===== config.mk =====
export PLATFORM = ihp-sg13g2
export DESIGN_NAME = sa_group_sequencer
export DESIGN_NICKNAME = d
export VERILOG_FILES = /design/src/rtl/sa_group_sequencer.sv
export SDC_FILE = /design/constraint.sdc
export NUM_CORES = 1
export LEC_CHECK = 0
export BUFFER_PORTS_ARGS = -buffer_cell sg13g2_buf_4
export CAP_MARGIN = 20
export CORE_ASPECT_RATIO = 0.8
export CORE_MARGIN = 17
export CORE_UTILIZATION = 53
export DETAILED_ROUTE_END_ITERATION = 10
export GPL_ROUTABILITY_DRIVEN = 1
export PLACE_DENSITY_LB_ADDON = 0.15
export SYNTH_ARGS = -nofsm -noshare
export SYNTH_HDL_FRONTEND = slang
export SYNTH_SLANG_ARGS = --single-unit

===== constraint.sdc =====
create_clock -name clk_i -period 1.45 [get_ports clk_i]
set_input_delay 0.2175 -clock clk_i [delete_from_list [all_inputs] [get_ports clk_i]]
set_output_delay 0.2175 -clock clk_i [all_outputs]
set_load 0.03 [all_outputs]

===== src/rtl/sa_group_sequencer.sv =====
// sa_group_sequencer
// Top-level job sequencer for the systolic array. It walks the per-group
// configuration ROM and, for each filter group, steps the array through
// reset -> load -> ready -> start and issues the buffer read strobes.
// The outputs are decoded from the state register. The only exception is
// rd_feature_ld_o, which also depends on stall_i so that a feature-buffer
// underrun gates the strobe in the same cycle.
module sa_group_sequencer #(
    parameter int N_ROWS_ARRAY     = 4,
    parameter int N                = 3,
    parameter int SIG_ADDRS_WIDTH  = 10,
    parameter int STREAM_CNT_WIDTH = 16
) (
    input  logic                          clk_i,
    input  logic                          general_rst_i,
    input  logic                          start_i,
    input  logic [SIG_ADDRS_WIDTH-1:0]    num_groups_i,
    input  logic [$clog2(N+1)-1:0]        filter_size_i,
    input  logic [STREAM_CNT_WIDTH-1:0]   stream_len_i,
    input  logic                          stall_i,
    output logic                          rst_o,
    output logic                          load_o,
    output logic                          ready_o,
    output logic                          start_op_o,
    output logic                          rd_rom_signals_ld_o,
    output logic [SIG_ADDRS_WIDTH-1:0]    addrs_rom_signal_o,
    output logic                          rd_weight_ld_o,
    output logic                          rd_feature_ld_o,
    output logic                          busy_o,
    output logic                          done_o
);

    localparam int FS_W = $clog2(N+1);

    localparam logic [SIG_ADDRS_WIDTH-1:0]  ADDR_ONE   = SIG_ADDRS_WIDTH'(1);
    localparam logic [FS_W-1:0]             FS_ONE     = FS_W'(1);
    localparam logic [FS_W-1:0]             FS_ZERO    = '0;
    localparam logic [STREAM_CNT_WIDTH-1:0] STREAM_ONE = STREAM_CNT_WIDTH'(1);

    // The array row count does not affect sequencing. It stays a parameter
    // so the interface matches the array. This empty block only marks a
    // nonsensical row count at elaboration time.
    generate
        if (N_ROWS_ARRAY < 1) begin : g_rows_invalid
        end
    endgenerate

    typedef enum logic [2:0] {
        S_IDLE    = 3'd0,
        S_FETCH   = 3'd1,
        S_ARR_RST = 3'd2,
        S_LOAD    = 3'd3,
        S_READY   = 3'd4,
        S_RUN     = 3'd5,
        S_NEXT    = 3'd6,
        S_DONE    = 3'd7
    } state_t;

    state_t                         state_reg;
    state_t                         state_next;

    // Shadow copies of the job parameters. They are taken once in IDLE,
    // so input changes during a job have no effect on that job.
    logic [SIG_ADDRS_WIDTH-1:0]     groups_reg;
    logic [FS_W-1:0]                fsize_reg;
    logic [STREAM_CNT_WIDTH-1:0]    slen_reg;

    logic [SIG_ADDRS_WIDTH-1:0]     addr_reg;
    logic [SIG_ADDRS_WIDTH-1:0]     addr_next;
    logic [FS_W-1:0]                load_cnt_reg;
    logic [FS_W-1:0]                load_cnt_next;
    logic [STREAM_CNT_WIDTH-1:0]    beat_cnt_reg;
    logic [STREAM_CNT_WIDTH-1:0]    beat_cnt_next;

    logic                           job_accept;
    logic                           load_last;
    logic                           beat_last;
    logic                           group_last;
    logic [FS_W-1:0]                load_last_idx;

    // A filter size of 0 still spends one cycle in LOAD. The last LOAD
    // index is therefore max(F,1)-1.
    assign load_last_idx = (fsize_reg == FS_ZERO) ? FS_ZERO : (fsize_reg - FS_ONE);
    assign load_last     = (load_cnt_reg == load_last_idx);
    // A beat counts only when the feature buffer is not stalled. A stall
    // on the final beat therefore holds the FSM in RUN.
    assign beat_last     = !stall_i && ((beat_cnt_reg + STREAM_ONE) == slen_reg);
    // groups_reg is at least 1 whenever NEXT is reachable, so the
    // subtraction below cannot underflow.
    assign group_last    = (addr_reg == (groups_reg - ADDR_ONE));
    assign job_accept    = (state_reg == S_IDLE) && start_i;

    // State register: an asynchronous reset aborts any job in flight.
    always_ff @(posedge clk_i or negedge general_rst_i) begin
        if (!general_rst_i) begin
            state_reg <= S_IDLE;
        end else begin
            state_reg <= state_next;
        end
    end

    // Next-state logic for the group walk.
    always_comb begin
        state_next = state_reg;
        case (state_reg)
            S_IDLE: begin
                if (start_i) begin
                    state_next = (num_groups_i == '0) ? S_DONE : S_FETCH;
                end
            end
            S_FETCH:   state_next = S_ARR_RST;
            S_ARR_RST: state_next = S_LOAD;
            S_LOAD: begin
                if (load_last) begin
                    state_next = S_READY;
                end
            end
            S_READY: begin
                state_next = (slen_reg == '0) ? S_NEXT : S_RUN;
            end
            S_RUN: begin
                if (beat_last) begin
                    state_next = S_NEXT;
                end
            end
            S_NEXT: begin
                state_next = group_last ? S_DONE : S_FETCH;
            end
            S_DONE:    state_next = S_IDLE;
            default:   state_next = S_IDLE;
        endcase
    end

    // Latch the job parameters when a new job is accepted.
    always_ff @(posedge clk_i or negedge general_rst_i) begin
        if (!general_rst_i) begin
            groups_reg <= '0;
            fsize_reg  <= '0;
            slen_reg   <= '0;
        end else if (job_accept) begin
            groups_reg <= num_groups_i;
            fsize_reg  <= filter_size_i;
            slen_reg   <= stream_len_i;
        end
    end

    // Group address: cleared at job start and advanced in NEXT. It is
    // never advanced past the last group, so it cannot wrap within a job.
    always_comb begin
        addr_next = addr_reg;
        if (job_accept) begin
            addr_next = '0;
        end else if ((state_reg == S_NEXT) && !group_last) begin
            addr_next = addr_reg + ADDR_ONE;
        end
    end

    // Group address register.
    always_ff @(posedge clk_i or negedge general_rst_i) begin
        if (!general_rst_i) begin
            addr_reg <= '0;
        end else begin
            addr_reg <= addr_next;
        end
    end

    // The weight-load counter runs only inside LOAD. It idles at zero so
    // that each group starts counting from zero.
    always_comb begin
        load_cnt_next = '0;
        if ((state_reg == S_LOAD) && !load_last) begin
            load_cnt_next = load_cnt_reg + FS_ONE;
        end
    end

    // The feature-beat counter advances on non-stalled RUN cycles only.
    always_comb begin
        beat_cnt_next = '0;
        if (state_reg == S_RUN) begin
            beat_cnt_next = stall_i ? beat_cnt_reg : (beat_cnt_reg + STREAM_ONE);
        end
    end

    // Counter registers.
    always_ff @(posedge clk_i or negedge general_rst_i) begin
        if (!general_rst_i) begin
            load_cnt_reg <= '0;
            beat_cnt_reg <= '0;
        end else begin
            load_cnt_reg <= load_cnt_next;
            beat_cnt_reg <= beat_cnt_next;
        end
    end

    // Output decode from the state register. At most one array phase
    // signal is active at a time.
    always_comb begin
        rst_o               = 1'b0;
        load_o              = 1'b0;
        ready_o             = 1'b0;
        start_op_o          = 1'b0;
        rd_rom_signals_ld_o = 1'b0;
        rd_weight_ld_o      = 1'b0;
        rd_feature_ld_o     = 1'b0;
        done_o              = 1'b0;
        busy_o              = (state_reg != S_IDLE);
        case (state_reg)
            S_FETCH:   rd_rom_signals_ld_o = 1'b1;
            S_ARR_RST: rst_o               = 1'b1;
            S_LOAD: begin
                load_o         = 1'b1;
                rd_weight_ld_o = 1'b1;
            end
            S_READY:   ready_o             = 1'b1;
            S_RUN: begin
                start_op_o      = 1'b1;
                rd_feature_ld_o = !stall_i;
            end
            S_DONE:    done_o              = 1'b1;
            default: begin
            end
        endcase
    end

    assign addrs_rom_signal_o = addr_reg;

endmodule


---- After elaboration in Yosys (flattened, before gate mapping) ----
Cells that the tools add are included.
cells by class
  reductions and logical operators ........ 14
  muxes and demuxes ....................... 20
  equal/unequal tests ..................... 14
  add/sub/neg operators ................... 5
operators with widths
  operator                 number
  $mux W16                 2
  $pmux W3 S8              1
  $mux W10                 2
  $add A16 B1 Y16 const B  1
  $eq A16 B16 Y1           1
  $logic_not A16 Y1        1
  $mux W3                  5
  $eq A3 B3 Y1 const B     4
  $add A10 B1 Y10 const B  1
  $eq A10 B10 Y1           1
  $logic_not A10 Y1        1
  $sub A10 B1 Y10 const B  1
  $ne A2 B2 Y1 const B     4
  $mux W1                  7
  $eq A3 B2 Y1 const B     2
  $mux W2                  3
  $logic_and A1 B1 Y1      4
  $eq A3 B1 Y1 const B     1
  $logic_not A1 Y1         3
  $logic_not A3 Y1         1
  $reduce_and A3 Y1        1
  $reduce_bool A3 Y1       1
  $add A2 B1 Y2 const B    1
  $eq A2 B2 Y1             1
  3 further kinds          3
storage, ports and cells
  bits in registers ....................... 59
  input port bits ......................... 32
  word-level logic and storage cells ...... 60

---- Logic depth before layout (Yosys ltp) ----
Gate-level depths: netlist of the first run.
  depth in word-level cells ............... 6
  depth in mapped cells ................... 10

---- Least setup slack after synthesis of the first run ----
OpenSTA, ideal clock, no wires.
  path type ............................... reg-to-reg
  start ................................... register addr_reg[5] (netlist: addrs_rom_signal_o[5])
  end ..................................... register addr_reg[2] (netlist: addrs_rom_signal_o[2])
  path slack .............................. 0.028 ns
  stages on the path, launching flop included .. 11
  path buffers ............................ 3
  setup time .............................. 0.126 ns
  data arrival time ....................... 1.296 ns
  path through ............................ dfrbpq_1 > buf_2 > xnor2_1 > and3_1 > o21ai_1 > a221oi_1 > and3_1 > buf_8 > buf_16 > o21ai_1 > a21oi_1
between the ends
  cells in the longest elaborated chain, start to end .. 4
ends and longest elaborated chain
  element                              line  source
  from (decl)                          68    logic [SIG_ADDRS_WIDTH-1:0] addr_reg;
  from (signal assigned)               163   addr_reg <= addr_next;
  $eq A10 B10 Y1                       90    assign group_last = (addr_reg == (groups_reg - ADDR_ONE));
  $logic_not A1 Y1                     153   end else if ((state_reg == S_NEXT) && !group_last) begin
  $logic_and A1 B1 Y1                  153
  $reduce_bool A2 Y1 (no source line)  -
Every way passes these cells.
A chain may end at the register's enable or synchronous reset.

---- Worst setup path in the final report of the first run ----
  start ................................... register groups_reg[0]
  end ..................................... register addr_reg[0] (netlist: addrs_rom_signal_o[0])
between the ends
  cells in the longest elaborated chain, start to end .. 5
ends and longest elaborated chain
  element                              line  source
  from (decl)                          64    logic [SIG_ADDRS_WIDTH-1:0] groups_reg;
  from (signal assigned)               141   groups_reg <= num_groups_i;
  $sub A10 B1 Y10                      90
  $eq A10 B10 Y1                       90
  $logic_not A1 Y1                     153
  $logic_and A1 B1 Y1                  153
  $reduce_bool A2 Y1 (no source line)  -
Every way passes these cells.

==> impl_metrics.ini, run 1 <==
[grt]
antenna_found_initial = 0
grt_usage_pct = 8.61
grt_pass1_vias = 3196
grt_pass1_wl_mm = 20.4
grt_remaining_overflow = 0
grt_max_degree = 17

[die]
rows = 25
die_width_um = 158
die_h_um = 133
nWellTaps = 0
ios = 51
core_area_um2 = 11700
dieArea_um2 = 21100
initial_core_util_pct = 56.0

[timing]
tightest_slew_ns = 0.289
fmax_mhz = 656
holdWs_ns = 0.0605
hold_viol = 0
drv_fanout = 1
skew_ns = 0.00315
rsz0062_at_grt = yes
fin_crit_sh_pct = 105
maxSlewViolCount = 0
period_needed_ns = 1.53
finalWorstSetupSlack_ns = -0.0755
relSlewSlack_pct = 88.5
finalSetupTns_ns = -0.544
setup_viol = 11

[yosys]
yosysWarnings = 1
synthCells = 390
syn_area_um2 = 6560
ys_ff_latch = 59
syn_area_per_cell_um2 = 16.8
syn_nets = 422
yosysUniqueCellTypes = 34
ys_seq_area_share_pct = 44.1

[layout]
area_growth_pct = 22.0
insertedDiodeCount = 0
layout_commonest_cell = dfrbpq_1
nNetsFinal = 526
nFillCells = 559
layout-drive-gt1-share_pct = 20.7
final_cell_mix = 57 x dfrbpq_1, 54 x buf_4, 51 x buf_1

[routing]
ant_nets = 0
wl_per_cell_um = 25.8
wl_metal2_mm = 6.49
metal4_length_um = 312
drt-initial-drc-count = 232
vias = 3082
wl_mm = 12.8
wl_metal3_mm = 6.02
drc_errors = 0
firstDrtPassIters = 4
viasPerCell = 6.20

[cts]
clock_latency_ns = 0.33
cts-root-buf = buf_4
clock-sinks = 59
cts-htree-levels = 4
cts_inserted_buffers = 17
cts_tree = done
cts.hold.buffers_added = 0
clockBufferDepth = 2
clkSlewWorstSetupHoldPaths_ns = 0.03

[outcome]
violations = max-fanout violations, negative setup slack
status = finished, violations left

[setup_path]
critPathMaxFanout = 8
worstSetupPathType = reg2reg
critPathCaptureType = flip-flop
start_kind = flip-flop
crit_top_cell = buf_8
max_stage_delay_ns = 0.23
cp_slowest_cell = or4_1
cp_data_required_time_ns = 1.66
worstPathArrival_ns = 1.73
critical_path.cell_chain = or4_1 -> buf_8 -> xor2_1 -> nand3b_1 -> a221oi_1 -> and3_1 -> buf_8 -> buf_8 -> o21ai_1 -> a21oi_1

[power_and_ir_drop]
p_per_area_nw_per_um2 = 795
ir_worst_vdd_mv = 15.1
p_leak_nw = 289

[place]
io_buffers = 50
gp_congestion = 0.509
dp_hpwl_mm = 9.99

[run]
cap_viol_max_count = 0

[worst_hold_path]
hp-class = in2reg
[worst max-delay path, delay by kind of cell, from the launching register on]
family                 cells  cell delay (ns)
AO/OA/AOI/OAI              3             0.35
buffers and inverters      3             0.27
XOR/XNOR                   1             0.08
AND/OR/NAND/NOR            3             0.51
flip-flops                 1             0.19
[cells in the mapped netlist]
library cell  count  area (um2)
o21ai_1          25         227
xor2_1           14         203
buf_16            1        45.4
or2_2             1        10.9
or3_2             6        87.1
buf_1            16         116
mux2_1           33         599
or3_1             1        12.7
buf_4             6        87.1
and3_1           11         140
or2_1             4        36.3
nor2b_1          15         136
nand3_1          13         118
nand3b_1          9         114
nand4_1          14         152
a22oi_1           1        10.8
nor3_1            7        63.5
buf_8             2        47.2
nand2b_1          9        81.6
and4_1            5        72.6
nor4_2            1        21.8
or4_1             4        58.1
dfrbpq_1         59        2890
a21o_1            2        25.4
nor2_1           35         254
inv_1            10        54.4
a21oi_1          18         163
a221oi_1          3        43.5
buf_2             9        81.6
nor4_1            8        87.1
mux2_2            1        20.0
xnor2_1          20         290
and2_1            6        54.4
nand2_1          21         152
[stage by stage]
stage	instance area [um2]	power (mW)	cells	utilization [%]	worst slack [ns]
5_1_grt	8000	6.69	497	68.4	-0.136
3_3_place_gp	7410	4.92	462	63.3	-0.00921
2_1_floorplan	6560	4.39	390	-	0.0277
3_5_place_dp	7410	4.97	462	63.3	-0.0767
4_1_cts	7930	6.36	492	67.7	-0.0164
6_report	8000	6.36	497	68.4	-0.0755
[power breakdown]
part           switching, mW  internal, mW  total [mW]
registers              0.312          2.86        3.17
clock network          0.476         0.840        1.32
logic                  0.852          1.02        1.87
[routing by layer]
metal | part of all wire (%) | track usage (%) | up-vias
Metal1 | - | - | 1618
Metal2 | 51 | 20.5 | 1405
Metal3 | 47 | 14.5 | 57
Metal4 | 2.4 | 0 | 2
Metal5 | 0.055 | 0 | -
[path summary, 6_finish.rpt]
kind,start,end,cells past startpoint,slack (ns)
max in group asynchronous,general_rst_i,addrs_rom_signal_o[2]$_DFFE_PN0P_,3,0.91
hold reg to reg,load_cnt_reg[0]$_DFF_PN0_,load_cnt_reg[0]$_DFF_PN0_,1,0.31
setup reg to reg,groups_reg[0]$_DFFE_PN0P_,addrs_rom_signal_o[0]$_DFFE_PN0P_,10,-0.08
min in group asynchronous,general_rst_i,addrs_rom_signal_o[9]$_DFFE_PN0P_,1,0.09
setup / recovery,groups_reg[0]$_DFFE_PN0P_,addrs_rom_signal_o[0]$_DFFE_PN0P_,10,-0.08
hold / removal,num_groups_i[7],groups_reg[7]$_DFFE_PN0P_,3,0.06
[cells by family after synthesis]
group           after synthesis  share of synthesized area, %
xor+xnor                     34                          7.53
compound gates               49                          7.17
mux                          34                          9.44
simple gates                170                          25.2
buf+inv                      44                          6.59
flops                        59                          44.1
[area by class of cell]
type	count	area, um2	share of cell area, %
Multi-Input combinational cell	287	3270	40.9
Inverter	10	54.4	0.680
Clock inverter	5	27.2	0.340
Sequential cell	59	2890	36.2
Clock buffer	17	392	4.90
Timing Repair Buffer	119	1360	17.0
[what timing repair did]
| item | CTS | global route |
|---|---|---|
| pin swaps | 10 | 16 |
| setup buffers | 8 | 5 |
| resized for setup | 5 | 10 |
| endpoints found under the setup margin | 11 | 16 |
(Power assumes the default switching activity.)
==> inputs of run 2 (changes only) <==
--- a/config.mk
+++ b/config.mk
@@ -7,9 +7,9 @@
 export LEC_CHECK = 0
 export BUFFER_PORTS_ARGS = -buffer_cell sg13g2_buf_4
 export CAP_MARGIN = 20
-export CORE_ASPECT_RATIO = 0.8
 export CORE_MARGIN = 17
-export CORE_UTILIZATION = 53
+export CORE_UTILIZATION = 54
+export CTS_BUF_LIST = sg13g2_buf_8
 export DETAILED_ROUTE_END_ITERATION = 10
 export GPL_ROUTABILITY_DRIVEN = 1
 export PLACE_DENSITY_LB_ADDON = 0.15
==> run 2 against run 1 <==
The run still ends with max-fanout violations, negative setup slack unresolved. Utilization is 0.065 points higher. Routed wire length is 4.2% lower. Worst hold slack better by 0.10 ns. First-iteration DRC count is 5.6% higher. Critical path type unchanged. Largest cell class unchanged. Largest power group unchanged. Highest routed layer is now Metal4.
==> impl_metrics.ini, run 2 (synthesis gave the netlist of run 1 again) <==
[outcome]
status = finished, violations left
violations = max-fanout violations, negative setup slack

[cts]
clockBufferDepth = 2
clkSlewWorstSetupHoldPaths_ns = 0.03
cts_inserted_buffers = 17
cts_tree = done
cts.hold.buffers_added = 0
cts-root-buf = buf_8
clock-sinks = 59
cts-htree-levels = 4
clock_latency_ns = 0.22

[power_and_ir_drop]
swShare_pct = 25.3
p_per_area_nw_per_um2 = 793
pwr-share-clk_pct = 21.0
p_leak_nw = 280
intPower_mw = 4.69
p_seq_share_pct = 50.4
total_power_mw = 6.28
ir_worst_vdd_mv = 10.2
switchingPower_mw = 1.59
power_frac_comb_pct = 28.5

[worst_hold_path]
min_to = groups_reg[7]$_DFFE_PN0P_
hp-start = num_groups_i[7]
whs_path_depth = 3
hp-class = in2reg

[setup_path]
cp_data_required_time_ns = 1.55
r2r_slack_ns = -0.04
cp_slowest_cell = or4_1
worstPathArrival_ns = 1.59
critical_path.cell_chain = or4_1 -> buf_2 -> nor3_1 -> a221oi_1 -> or2_1 -> and3_2 -> buf_8 -> or3_2 -> a21oi_2
critPathCaptureType = flip-flop
max_stage_delay_ns = 0.28
start_kind = flip-flop
worstSetupPathType = reg2reg
startpoint = groups_reg[2]$_DFFE_PN0P_
critPathMaxFanout = 8
r2r-end = addrs_rom_signal_o[3]$_DFFE_PN0P_
regToRegStartpoint = groups_reg[2]$_DFFE_PN0P_
r2r_cells = 9

[timing]
holdWs_ns = 0.161
maxSlewViolCount = 0
finalSetupTns_ns = -0.300
setup_viol = 10
skew_ns = 0.00493
fmax_mhz = 671
drv_fanout = 1
finalWorstSetupSlack_ns = -0.0401
period_needed_ns = 1.49
relSlewSlack_pct = 90.0
hold_viol = 0
tightest_slew_ns = 0.250
fin_crit_sh_pct = 103
rsz0062_at_grt = yes

[routing]
vias = 3037
drt-initial-drc-count = 245
drc_errors = 0
wl_per_cell_um = 24.9
firstDrtPassIters = 4
viasPerCell = 6.15
ant_nets = 0
wl_mm = 12.3

[die]
dieArea_um2 = 20800
rows = 28
core_area_um2 = 11600
die_width_um = 144
nWellTaps = 0
initial_core_util_pct = 56.6
die_h_um = 144
ios = 51

[layout]
final_cell_mix = 56 x dfrbpq_1, 53 x buf_1, 52 x buf_4
multi_input_area_um2 = 3280
layout-drive-gt1-share_pct = 20.6
seqCellArea_um2 = 2900
nNetsFinal = 523
final_util_pct = 68.4
nFillCells = 559
insertedDiodeCount = 0
final_cells = 494
layout_commonest_cell = dfrbpq_1
area_growth_pct = 20.9

[grt]
grt_usage_pct = 8.44
grt_max_degree = 17
antenna_found_initial = 0
grt_remaining_overflow = 0
grt_pass1_vias = 3201
grt_pass1_wl_mm = 20.2

[place]
gp_congestion = 0.505
io_buffers = 50
dp.cells = 465
dp_hpwl_mm = 9.73

[run]
cap_viol_max_count = 0
==> run 2: cell count changes in the layout (fill, tap and decap cells not counted), moves of 2 or more <==
cell	delta
a21oi_1	-6
a21oi_2	+6
buf_8	-3
buf_1	+2
buf_4	-2
==> run 2: critical path: cells and delay by family (launching register included) <==
family                 cells  cell delay, ns
and+or+nand+nor            5            0.81
buffers and inverters      2            0.21
DFF                        1            0.17
AOI/OAI and AO/OA          2            0.17
==> run 2: cell type report <==
class | instances | share of cell area (%)
clock buffers | 17 | 5.06
clock inverters | 5 | 0.343
inverters | 10 | 0.687
multi-input cells | 287 | 41.4
flip-flops and latches | 59 | 36.5
repair buffers | 116 | 16.0
==> run 2: per-layer routing <==
metal | track usage, % | up-vias | routed length (um)
Metal1 | - | 1603 | -
Metal3 | 13.6 | 74 | 5650
Metal5 | 0 | - | 0
Metal4 | 0.307 | 0 | 482
Metal2 | 20.8 | 1360 | 6150
==> run 2: through the flow <==
stage,cell area (um2),setup WS [ns]
floorplan,6560,0.0277
global placement,7350,-0.0490
detailed placement,7350,-0.140
CTS,7870,-0.0403
global route,7930,-0.171
finish,7930,-0.0401
==> run 2: power groups by stage <==
| stage | Combinational, mW | Sequential (mW) | Clock [mW] |
|---|---|---|---|
| after floorplan | 1.28 | 3.10 | 0 |
| final | 1.79 | 3.17 | 1.32 |
| after global placement | 1.71 | 3.17 | 0 |
| after detailed placement | 1.76 | 3.19 | 0 |
| after CTS | 1.78 | 3.17 | 1.34 |
| after global routing | 1.97 | 3.22 | 1.42 |
==> run 2: repair_timing <==
| action | in CTS | in global routing |
|---|---|---|
| resized for setup | 17 | 5 |
| cloned | 0 | 0 |
| setup buffers | 1 | 6 |
| endpoints found under the setup margin | 13 | 16 |
| hold endpoints to repair | 0 | 0 |
| pin swaps | 25 | 7 |
==> run 2: worst max path at each step <==
| stage | end | slack, ns | depth (start not counted) |
|---|---|---|---|
| finish | addrs_rom_signal_o[3]$_DFFE_PN0P_ | -0.04 | 9 |
| global route | addrs_rom_signal_o[9]$_DFFE_PN0P_ | -0.17 | 8 |
| CTS | addrs_rom_signal_o[4]$_DFFE_PN0P_ | -0.04 | 9 |
| detailed placement | addrs_rom_signal_o[4]$_DFFE_PN0P_ | -0.14 | 8 |
| global placement | addrs_rom_signal_o[3]$_DFFE_PN0P_ | -0.05 | 8 |
| floorplan | addrs_rom_signal_o[2]$_DFFE_PN0P_ | 0.03 | 10 |
